File: config.mk
export PLATFORM = ihp-sg13g2
export DESIGN_NAME = monitor_sumador
export DESIGN_NICKNAME = d
export VERILOG_FILES = /design/src/rtl/monitor_pkg.sv /design/src/rtl/monitor_sumador_sat_counter.sv /design/src/rtl/monitor_sumador.sv
export SDC_FILE = /design/constraint.sdc
export NUM_CORES = 1
export LEC_CHECK = 0
export ABC_AREA = 1
export BUFFER_PORTS_ARGS = -buffer_cell sg13g2_buf_4
export CELL_PAD_IN_SITES_DETAIL_PLACEMENT = 0
export CELL_PAD_IN_SITES_GLOBAL_PLACEMENT = 1
export CORE_AREA = 18 18 102 146
export DETAILED_ROUTE_END_ITERATION = 6
export DIE_AREA = 0 0 120 164
export GPL_ROUTABILITY_DRIVEN = 0
export PLACE_DENSITY = 0.84
export SYNTH_ARGS = -nofsm -noshare
export SYNTH_HDL_FRONTEND = slang
export SYNTH_SLANG_ARGS = --single-unit
File: constraint.sdc
create_clock -name clk -period 2.3 [get_ports clk]
set_input_delay 0.115 -clock clk [delete_from_list [all_inputs] [get_ports clk]]
set_output_delay 0.115 -clock clk [all_outputs]
set_load 0.05 [all_outputs]
File: src/rtl/monitor_pkg.sv
// Shared types and constants for the sumador stream monitor.
package monitor_pkg;

  typedef enum logic [1:0] {
    ST_UNLOCKED = 2'd0,
    ST_ACQUIRE  = 2'd1,
    ST_LOCKED   = 2'd2
  } state_e;

  localparam int unsigned DATA_W  = 8;
  localparam int unsigned MATCH_W = 4;

  localparam logic [1:0] SEL_SAMPLE = 2'd0;
  localparam logic [1:0] SEL_WRAP   = 2'd1;
  localparam logic [1:0] SEL_ERR    = 2'd2;
  localparam logic [1:0] SEL_STATUS = 2'd3;

  localparam int unsigned STAT_LOCKED_BIT = 7;
  localparam int unsigned STAT_STATE_LSB  = 5;
  localparam int unsigned STAT_MATCH_LSB  = 0;

  // Status byte: {locked, state[1:0], 1'b0, match_cnt[3:0]}
  function automatic logic [DATA_W-1:0] status_byte(input logic locked,
                                                    input state_e st,
                                                    input logic [MATCH_W-1:0] mc);
    logic [DATA_W-1:0] s;
    s = '0;
    s[STAT_LOCKED_BIT] = locked;
    s[STAT_STATE_LSB +: 2] = st;
    s[STAT_MATCH_LSB +: MATCH_W] = mc;
    return s;
  endfunction

endpackage

File: src/rtl/monitor_sumador_sat_counter.sv
// Saturating up-counter with synchronous clear; clear beats increment.
module sat_counter #(
  parameter int unsigned W = 8
) (
  input  logic         clk,
  input  logic         rst,
  input  logic         inc,
  input  logic         clr,
  output logic [W-1:0] cnt
);

  logic [W-1:0] cnt_q, cnt_d;

  always_comb begin
    cnt_d = cnt_q;
    if (clr)
      cnt_d = '0;
    else if (inc && (cnt_q != {W{1'b1}}))
      cnt_d = cnt_q + W'(1);
  end

  always_ff @(posedge clk) begin
    if (rst) cnt_q <= '0;
    else     cnt_q <= cnt_d;
  end

  assign cnt = cnt_q;

endmodule

File: src/rtl/monitor_sumador.sv
// Receive-side checker for the 8-bit sumador stream: lock, wrap counting, error flagging.
module monitor_sumador
  import monitor_pkg::*;
#(
  parameter int unsigned LOCK_N = 4,
  parameter int unsigned WRAP_W = 16,
  parameter int unsigned ERR_W  = 8
) (
  input  logic              clk,
  input  logic              rst,
  input  logic [7:0]        count_in,
  input  logic              carry_in,
  input  logic              en_in,
  input  logic              clr,
  input  logic [1:0]        sel,
  output logic [7:0]        data_out,
  output logic              locked,
  output logic              err_pulse,
  output logic [WRAP_W-1:0] wrap_cnt,
  output logic [ERR_W-1:0]  err_cnt
);

  state_e               state_q, state_d;
  logic [7:0]           prev_val_q, prev_val_d;
  logic                 prev_en_q, prev_en_d;
  logic [MATCH_W-1:0]   match_cnt_q, match_cnt_d;
  logic [MATCH_W-1:0]   match_inc;
  logic                 err_pulse_q, err_pulse_d;
  logic                 locked_q, locked_d;
  logic [7:0]           exp_val;
  logic                 cexp;
  logic                 mismatch;
  logic                 wrap_inc, err_inc;

  // Prediction from the previous sample
  assign exp_val   = prev_val_q + 8'(prev_en_q);
  assign cexp      = prev_en_q && (prev_val_q == 8'hFF);
  assign mismatch  = (count_in != exp_val) || (carry_in != cexp);
  assign match_inc = match_cnt_q + MATCH_W'(1);

  always_comb begin
    state_d     = state_q;
    match_cnt_d = match_cnt_q;
    err_pulse_d = 1'b0;
    wrap_inc    = 1'b0;
    err_inc     = 1'b0;
    prev_val_d  = count_in;
    prev_en_d   = en_in;
    case (state_q)
      ST_UNLOCKED: begin
        state_d     = ST_ACQUIRE;
        match_cnt_d = '0;
      end
      ST_ACQUIRE: begin
        if (mismatch) begin
          match_cnt_d = '0;
        end else if (match_inc == MATCH_W'(LOCK_N)) begin
          state_d     = ST_LOCKED;
          match_cnt_d = '0;
        end else begin
          match_cnt_d = match_inc;
        end
      end
      ST_LOCKED: begin
        if (mismatch) begin
          err_pulse_d = 1'b1;
          err_inc     = 1'b1;
          state_d     = ST_ACQUIRE;
          match_cnt_d = '0;
        end else if (cexp) begin
          wrap_inc = 1'b1;
        end
      end
      default: state_d = ST_UNLOCKED;
    endcase
    locked_d = (state_d == ST_LOCKED);
  end

  always_ff @(posedge clk) begin
    if (rst) begin
      state_q     <= ST_UNLOCKED;
      prev_val_q  <= '0;
      prev_en_q   <= 1'b0;
      match_cnt_q <= '0;
      err_pulse_q <= 1'b0;
      locked_q    <= 1'b0;
    end else begin
      state_q     <= state_d;
      prev_val_q  <= prev_val_d;
      prev_en_q   <= prev_en_d;
      match_cnt_q <= match_cnt_d;
      err_pulse_q <= err_pulse_d;
      locked_q    <= locked_d;
    end
  end

  sat_counter #(.W(WRAP_W)) u_wrap_cnt (
    .clk (clk),
    .rst (rst),
    .inc (wrap_inc),
    .clr (clr),
    .cnt (wrap_cnt)
  );

  sat_counter #(.W(ERR_W)) u_err_cnt (
    .clk (clk),
    .rst (rst),
    .inc (err_inc),
    .clr (clr),
    .cnt (err_cnt)
  );

  // Readout mux straight from registered state
  always_comb begin
    case (sel)
      SEL_SAMPLE: data_out = prev_val_q;
      SEL_WRAP:   data_out = wrap_cnt[7:0];
      SEL_ERR:    data_out = err_cnt[7:0];
      default:    data_out = status_byte(locked_q, state_q, match_cnt_q);
    endcase
  end

  assign locked    = locked_q;
  assign err_pulse = err_pulse_q;

endmodule

==> results of run 1 <==
## metrics by stage
step                      total power (uW)  hold slack [ps]    util
after floorplan                       1023            205.1       -
after global placement                1057            258.7  0.5533
after detailed placement              1058            262.2  0.5533
after CTS                             1367            8.907  0.5658
after global routing                  1409            3.674  0.5690
final                                 1358            38.70  0.5690
## how the worst min path moves through the flow
stage | startpoint | to | depth (start not counted)
floorplan | en_in | prev_en_q | 1
global placement | rst | match_cnt_q[1] | 2
detailed placement | rst | match_cnt_q[3] | 2
CTS | rst | match_cnt_q[3] | 2
global route | count_in[7] | prev_val_q[7] | 2
finish | count_in[7] | prev_val_q[7] | 2
## cell families after synthesis
kind of cell / Yosys count
DFF: 40
xor gates and xnor gates: 9
buffers and inverters: 58
AOI/OAI and AO/OA: 27
other: 1
and+or+nand+nor: 239
## power by group
| group | internal (uW) | total [uW] | switching [uW] |
|---|---|---|---|
| sequential | 946 | 953 | 7.23 |
| clock | 144 | 308 | 164 |
| combinational | 39.5 | 96.2 | 56.7 |
| total | 1130 | 1360 | 228 |
## Yosys cell counts
library cell	instances	area share
sg13g2_a21oi_1	14	0.026
sg13g2_a22oi_1	7	0.016
sg13g2_and2_1	1	0.0019
sg13g2_buf_1	4	0.0060
sg13g2_buf_16	1	0.0094
sg13g2_buf_2	1	0.0019
sg13g2_buf_4	2	0.0060
sg13g2_dfrbpq_1	40	0.41
sg13g2_inv_1	47	0.053
sg13g2_inv_2	2	0.0030
sg13g2_inv_8	1	0.0038
sg13g2_nand2_1	87	0.13
sg13g2_nand2_2	6	0.014
sg13g2_nand2b_1	5	0.0094
sg13g2_nand2b_2	2	0.0060
sg13g2_nand3_1	17	0.032
sg13g2_nand4_1	21	0.047
sg13g2_nor2_1	57	0.086
sg13g2_nor2_2	9	0.020
sg13g2_nor2b_1	9	0.017
sg13g2_nor2b_2	1	0.0026
sg13g2_nor3_1	13	0.024
sg13g2_nor3_2	10	0.034
sg13g2_o21ai_1	6	0.011
sg13g2_or2_2	1	0.0023
sg13g2_tiehi	1	0.0015
sg13g2_xnor2_1	6	0.018
sg13g2_xor2_1	3	0.0090
## per-layer routing
layer | global-route usage | vias up
Metal1 | - | 1390
Metal2 | 0.2193 | 1119
Metal3 | 0.1050 | 69
Metal4 | 0.0002405 | 2
Metal5 | 0 | -
## area by class of cell
| type | count | area [um^2] | area share |
|---|---|---|---|
| tie cells | 40 | 290.3 | 0.04897 |
| clock buffers | 9 | 130.6 | 0.02204 |
| flip-flops and latches | 40 | 1960 | 0.3306 |
| repair buffers | 61 | 809.2 | 0.1365 |
| inverters | 50 | 288.5 | 0.04867 |
| multi-input cells | 275 | 2449 | 0.4132 |
## worst max-delay path: stages (launching register included)
cell,delay (ps)
sg13g2_dfrbpq_1,250
sg13g2_nand2_2,100
sg13g2_nor2_2,100
sg13g2_inv_2,50
sg13g2_nor2_2,90
sg13g2_nand2_2,80
sg13g2_nor2_2,90
sg13g2_nand2_2,90
sg13g2_nor3_2,140
sg13g2_nand4_1,350
sg13g2_inv_8,60
sg13g2_buf_1,220
sg13g2_nor3_1,90
sg13g2_nor2_1,70
sg13g2_nor2_1,40
## layout by cell type, fill, tap and decap left out, types with 2 or more instances in the layout
cell type	instances
sg13g2_nand2_1	87
sg13g2_nor2_1	57
sg13g2_buf_4	57
sg13g2_inv_1	47
sg13g2_dfrbpq_1	40
sg13g2_tiehi	40
sg13g2_nand4_1	21
sg13g2_nand3_1	17
sg13g2_a21oi_1	14
sg13g2_nor3_1	13
sg13g2_buf_1	11
sg13g2_nor3_2	10
sg13g2_nor2b_1	9
sg13g2_nor2_2	9
sg13g2_a22oi_1	7
sg13g2_nand2_2	6
sg13g2_o21ai_1	6
sg13g2_xnor2_1	6
sg13g2_nand2b_1	5
sg13g2_xor2_1	3
sg13g2_nand2b_2	2
sg13g2_inv_2	2
sg13g2_dlygate4sd3_1	2
## registers in the layout (all words and copies together), names as in the netlist
name	cells
state_q	2
prev_en_q	1
prev_val_q	8
u_wrap_cnt.cnt	16
u_err_cnt.cnt	8
match_cnt_q	4
err_pulse	1
==> results by stage, run 1 <==
Run status:
- The run finished with clean final reports.

Clock network:
- CTS saw 40 sinks.
- The library cell used as clock root buffer is sg13g2_buf_4.
- Clock-pin slew was measured on the worst setup and hold paths at 40 ps.
- The TritonCTS clock tree is built.
- The hold-fix buffer count after cts is 0.
- The H-tree generated during clock tree synthesis spans 3 levels.
- The number of gates resized after CTS was 0.
- The number of buffers between clock root and the deepest sink is 2.
- The CTS buffer count is 9.
- Once the clock tree was built, the setup fixing pass inserted 0 buffers.
- The later pin in the worst-skew pair is clocked with a latency of 230 ps.

Global route:
- The global routing usage summed across all routing layers is 0.07772.
- The first global-routing pass estimated 16.67 mm of wire.
- Entering global routing, the biggest net connects 9 pins.
- The via count of the first global-routing pass is 2523.
- The overall overflow remaining after global route is 0.
- The number of antenna violations at the first check in global routing came to 0.

Setup path:
- Measured in cells, the most critical reg-to-reg path has a length of 14.
- STA classifies the critical path endpoint as a flip-flop.
- The data required time at the worst endpoint is 2410 ps.
- The nature of the critical path startpoint is a flip-flop.
- The maximum fanout count along the critical path is 8.
- The classification of the worst setup path is reg -> reg.
- The critical path starts at u_wrap_cnt.cnt[0].
- At the worst endpoint, the arrival time is 2040 ps.
- In this run the register-to-register setup slack is 370 ps.
- The launching point of the worst reg2reg path is u_wrap_cnt.cnt[0].
- The critical path ends at u_wrap_cnt.cnt[4].
- The critical register-to-register path endpoint is u_wrap_cnt.cnt[4].

Timing:
- The max-fanout violation count is 0.
- Subtracting the final worst setup slack from the clock period gives 1928 ps.
- Once routing completed, OpenROAD measured the worst setup slack at 372.0 ps.
- The count of pins over their slew limit is 0.
- For this run, the top clock speed supported by timing is 0.5187 GHz.
- The total count of hold-check failures in the final report is 0.
- The final cycle utilization of the critical path is 0.8383.
- Setup repair after global routing left no endpoint under its margin.
- The transition time of the tightest slew-check pin is 364.3 ps.
- The headroom to the max-slew limit is 0.8547.
- The final number of setup-violating endpoints is 0.
- The clock skew is 3.179 ps.
- The setup TNS is 0 ps.

Drt:
- Routed signal wires occupy layers up through Metal5.
- The detail route stage leaves a number of antenna-violating nets equal to 0.
- In the final routing, the length of wire on Metal2 measures 5.857 mm.
- Wires add up to 10.41 mm.
- In this run, the number of DRC markers left after iteration 0 of detailed routing was 181.
- For this run, the detailed router's first-pass iteration total came to 4.
- Summed over all nets, wire length on Metal3 after detailed routing comes to 4.003 mm.
- The total length of routed Metal4 wires is 530 um.
- Dividing the detail-routed via count by the number of cells gives 5.432.
- The final routed wire length divided by cell count is 21.91 um.
- After detailed routing, the number of remaining DRC violations is 0.
- The total vias in the final route is 2580.

Synthesis:
- The part of the Yosys area used for sequential elements is 0.4068.
- The synthesized-area fraction occupied by ao, oa, aoi and oai cells is 0.05343.
- Measured against the total synthesized area, the mux share comes to 0.
- The number of warnings issued by yosys is 1.
- The post-synthesis cell type count is 28.
- The average cell area after synthesis is 12.88 um^2.
- The share of the synthesized netlist area taken by xor and xnor gates is 0.02712.
- The post-synthesis simple-gate area fraction is 0.4279.
- The netlist area before placement is 4817 um^2.
- The number of synthesized register bits is 40.
- By area, the combinational part of the netlist is dominated by simple AND/OR/NAND/NOR gates.
- The cell count after synthesis came out at 374.

Job:
- The tool flagged a number of max-cap violations equal to 0.

Floorplan:
- The tap cell count is 0.
- The floorplan step defined a die boundary enclosing 19680 um^2.
- Row generation in the floorplan step produced 33 rows.
- In this run the count of I/O pins placed on the die edge is 49.
- The height of the chip is 164 um.
- The core area is 10420 um^2.
- The horizontal die dimension is 120 um.
- The initial core utilization is 0.4624.

Finish:
- In the final layout, the share of cells above drive strength 1 is 0.1874.
- The signed area change from the synthesized netlist to the final layout is 23.05%.
- The finished cells cover 5928 um^2.
- The final standard cell count with taps included and fillers excluded is 475.
- At the end of the flow, the number of nets in the layout was 492.
- 0 antenna diodes ended up in the layout.
- Counting the fill cells in the layout gives 627.

Placed design:
- At the placement stage, the worst setup path has a slack of 392.0 ps.
- The quantity of I/O buffers inserted on ports is 48.
- After detailed placement, the design holds a cell count of 464.
- Detailed placement finished with a half-perimeter wire length of 8.412 mm.
- In this run the cell area measured after placement is 5764 um^2.

Power and ir drop:
- The cell area power density is 229.1 nW/um^2.
- The peak supply drop is 0.007690 V.
- The static power due to leakage is 0.3009 uW.

Worst hold path:
- In this run the worst hold path is classified as in -> reg.
Note: power is estimated with default switching activity, not from simulation.
==> inputs of run 2 (changes only) <==
- ABC_AREA: 1 -> 0
- CORE_AREA: 18 18 102 146 -> 18 18 100 144
- DIE_AREA: 0 0 120 164 -> 0 0 118 162
- PLACE_DENSITY: 0.84 -> 0.79
- clock period: 2.3 -> 1.91 ns (I/O delays scaled with it)
==> results by stage, run 2 <==
Timing:
- Across all hold checks on the routed design, the worst slack comes to 25.50 ps.
- The max-fanout violation count is 0.
- The worst path needs 1737 ps of the cycle, external delays included.
- The clock arrives with 6.563 ps of skew.
- The count of pins over their slew limit came to 0.
- The total count of hold-check failures in the final report was 0.
- For this run, the top clock speed supported by timing is 0.5757 GHz.
- Setup repair after global routing left no endpoint under its margin.
- The setup TNS is 0 ps.
- The final cycle utilization of the critical path is 0.9094.
- For the pin with the worst max-slew slack, the measured transition is 327.1 ps.
- The final number of setup-violating endpoints is 0.
- The headroom to the max-slew limit is 0.8695.

Setup path:
- The maximum fanout count along the critical path is 6.
- For the worst setup path, the data arrival time is 1840 ps.
- The endpoint class of the critical path is a flip-flop.
- The data required time at the worst endpoint is 2010 ps.
- The nature of the critical path startpoint is a flip-flop.
- The worst setup path is of the reg -> reg kind.
- Setup slack on the worst reg-to-reg path comes out at 170 ps.

Global route:
- The pin count of the biggest net entering global routing is 9.
- The first global-routing pass estimated 14.07 mm of wire.
- The number of antenna violations at the first check in global routing is 0.
- The via count of the first global-routing pass is 2161.
- The global routing usage summed across all routing layers is 0.06790.
- The overall overflow remaining after global route is 0.

Drt:
- The total Metal3 wirelength after detailed routing is 3.655 mm.
- The count of nets left with antenna violations once routing finished came out at 0.
- The total length of routed Metal4 wires is 335 um.
- For this block, the initial DRC count from the detailed router was 85.
- After detailed routing, the number of vias per cell comes to 5.795.
- For this run, the detailed router's first-pass iteration total came to 4.
- The total vias in the final route is 2173.
- Dividing the detail-routed wire length by the instance count gives 23.76 um.
- The detailed router put a total of 4.919 mm of wire on Metal2.
- The detailed-route wire length is 8.909 mm.
- The detailed-route DRC error count is 0.

Synthesis:
- Synthesis handed over a netlist of 268 instances.
- Sorting the synthesized cells by how often they occur yields sg13g2_dfrbpq_1, sg13g2_a21oi_1, sg13g2_nor2_1.
- The most used flip-flop cell after synthesis is sg13g2_dfrbpq_1.
- After synthesis the netlist holds a flip-flop and latch count of 40.
- The area share of the largest cell type after synthesis is 0.4448.
- The average cell area after synthesis is 16.44 um^2.
- The post-synthesis cell type count is 32.
- The largest total area in the synthesized netlist belongs to sg13g2_dfrbpq_1.
- For this run, the number of Yosys warnings is 1.
- The most instantiated library cell after synthesis is sg13g2_dfrbpq_1.
- After synthesis, the cell types taking the most area are sg13g2_dfrbpq_1, sg13g2_mux4_1, sg13g2_a21oi_1.
- The synthesized netlist occupies a cell area of 4405 um^2.
- The part of the Yosys area used for sequential elements is 0.4448.

Floorplan:
- The die is 162 um tall.
- The number of placement rows is 33.
- The die is 118 um wide.
- The die covers 19120 um^2.
- The core area is 10180 um^2.
- The top-level I/O count is 49.
- For this configuration, the core starts out at a cell density of 0.4328.
- The design received a total of 0 well taps at floorplan.

Finish:
- In the final layout, the share of cells above drive strength 1 is 0.1600.
- The top cell types in the final layout, fill and taps aside, are sg13g2_buf_4, sg13g2_dfrbpq_1, sg13g2_tiehi.
- The library cell used most frequently in the layout, excluding fill and tap cells, is sg13g2_buf_4.
- The total non-filler cell area in the finished layout is 5625 um^2.
- The number of flip-flops in the largest register is 16.
- The number of antenna diodes in the final layout is 0.
- The area growth from synthesis to layout is 27.68%.
- The final net count is 392.

Worst hold path:
- The tightest min-delay check is of the in -> reg type.

Clock network:
- The H-tree generated during clock tree synthesis spans 3 levels.
- The post-cts sizing count is 0.
- For this design, the sink count on the clock tree is 40.
- TritonCTS built the clock tree.
- The CTS buffer count is 9.
- The library cell used as clock root buffer is sg13g2_buf_4.
- Clock latency on the worst-skew pair, taken at its later pin, is 230 ps.
- The number of buffers between clock root and the deepest sink is 2.
- After clock tree synthesis, the clock-pin slew on the worst setup and hold paths is 40 ps.

Placed design:
- Detailed placement ended at an HPWL of 7.206 mm.
- The cell area reported after detailed placement is 5403 um^2.
- Input and output buffers added on the ports amount to 48.

Run status:
- The flow ran to the end, and the final reports show no timing, DRC or antenna violations.

Power and ir drop:
- The cell area power density is 290.3 nW/um^2.
- The peak supply drop is 0.002745 V.
- The static power due to leakage is 0.3071 uW.

Job:
- The number of max-capacitance violations reported is 0.
## run 2: per-layer routing
layer   track usage  up-vias  share of wire
Metal5            0        -              0
Metal3      0.09691       53           0.41
Metal2       0.1862      948           0.55
Metal1            -     1172              -
Metal4            0        0          0.038
## run 2: metrics by stage
stage                     total power [uW]  utilization  std cells  worst slack (ps)
after global placement                1277       0.5308        360             232.1
after global routing                  1689       0.5526        375             20.47
after CTS                             1644       0.5453        370             158.5
final                                 1633       0.5526        375             173.0
after detailed placement              1278       0.5308        360             180.9
after floorplan                       1237            -        307             236.5
## run 2: critical path: stages (launching register included)
cell	delay [ps]
sg13g2_dfrbpq_1	220
sg13g2_nand4_1	120
sg13g2_buf_1	150
sg13g2_xnor2_1	100
sg13g2_nand3_1	110
sg13g2_nor4_2	270
sg13g2_buf_1	180
sg13g2_nand3b_1	210
sg13g2_or3_1	190
sg13g2_a21oi_1	70
## run 2: repair_timing
item                       4_1_cts  5_1_grt
hold endpoints to repair         1        4
setup endpoints to repair        0        1
setup buffers                    0        1
hold buffers                     1        4
## run 2: cell families (layout without fill, tap and decap cells)
group / after synthesis / count (layout) / synth area share
AND/OR/NAND/NOR: 121 / 121 / 0.2632
AO/OA/AOI/OAI: 48 / 48 / 0.1100
flip-flops: 40 / 40 / 0.4448
buffers and inverters: 30 / 98 / 0.04572
XOR/XNOR: 15 / 15 / 0.04942
multiplexers: 13 / 13 / 0.08526
other: 1 / 40 / 0.001647
## run 2: layout make-up
type	count	area, um^2
Multi-Input combinational cell	197	2237
Tie cell	40	290.3
Clock buffer	9	130.6
Fill cell	607	4554
Timing Repair Buffer	70	903.6
Inverter	19	103.4
Sequential cell	40	1960
## run 2: worst paths after layout
check / from / endpoint / cells past startpoint
worst max-delay path: prev_val_q[2] / u_wrap_cnt.cnt[9] / 9
worst min-delay path: count_in[2] / prev_val_q[2] / 2
worst max register to register: prev_val_q[2] / u_wrap_cnt.cnt[9] / 9
worst min register to register: u_wrap_cnt.cnt[15] / u_wrap_cnt.cnt[15] / 2
## run 2: report_power, final
| group | switching [uW] | internal (uW) |
|---|---|---|
| Clock | 187 | 173 |
| Combinational | 62.1 | 63.2 |
| Sequential | 7.50 | 1140 |
| Total | 257 | 1380 |
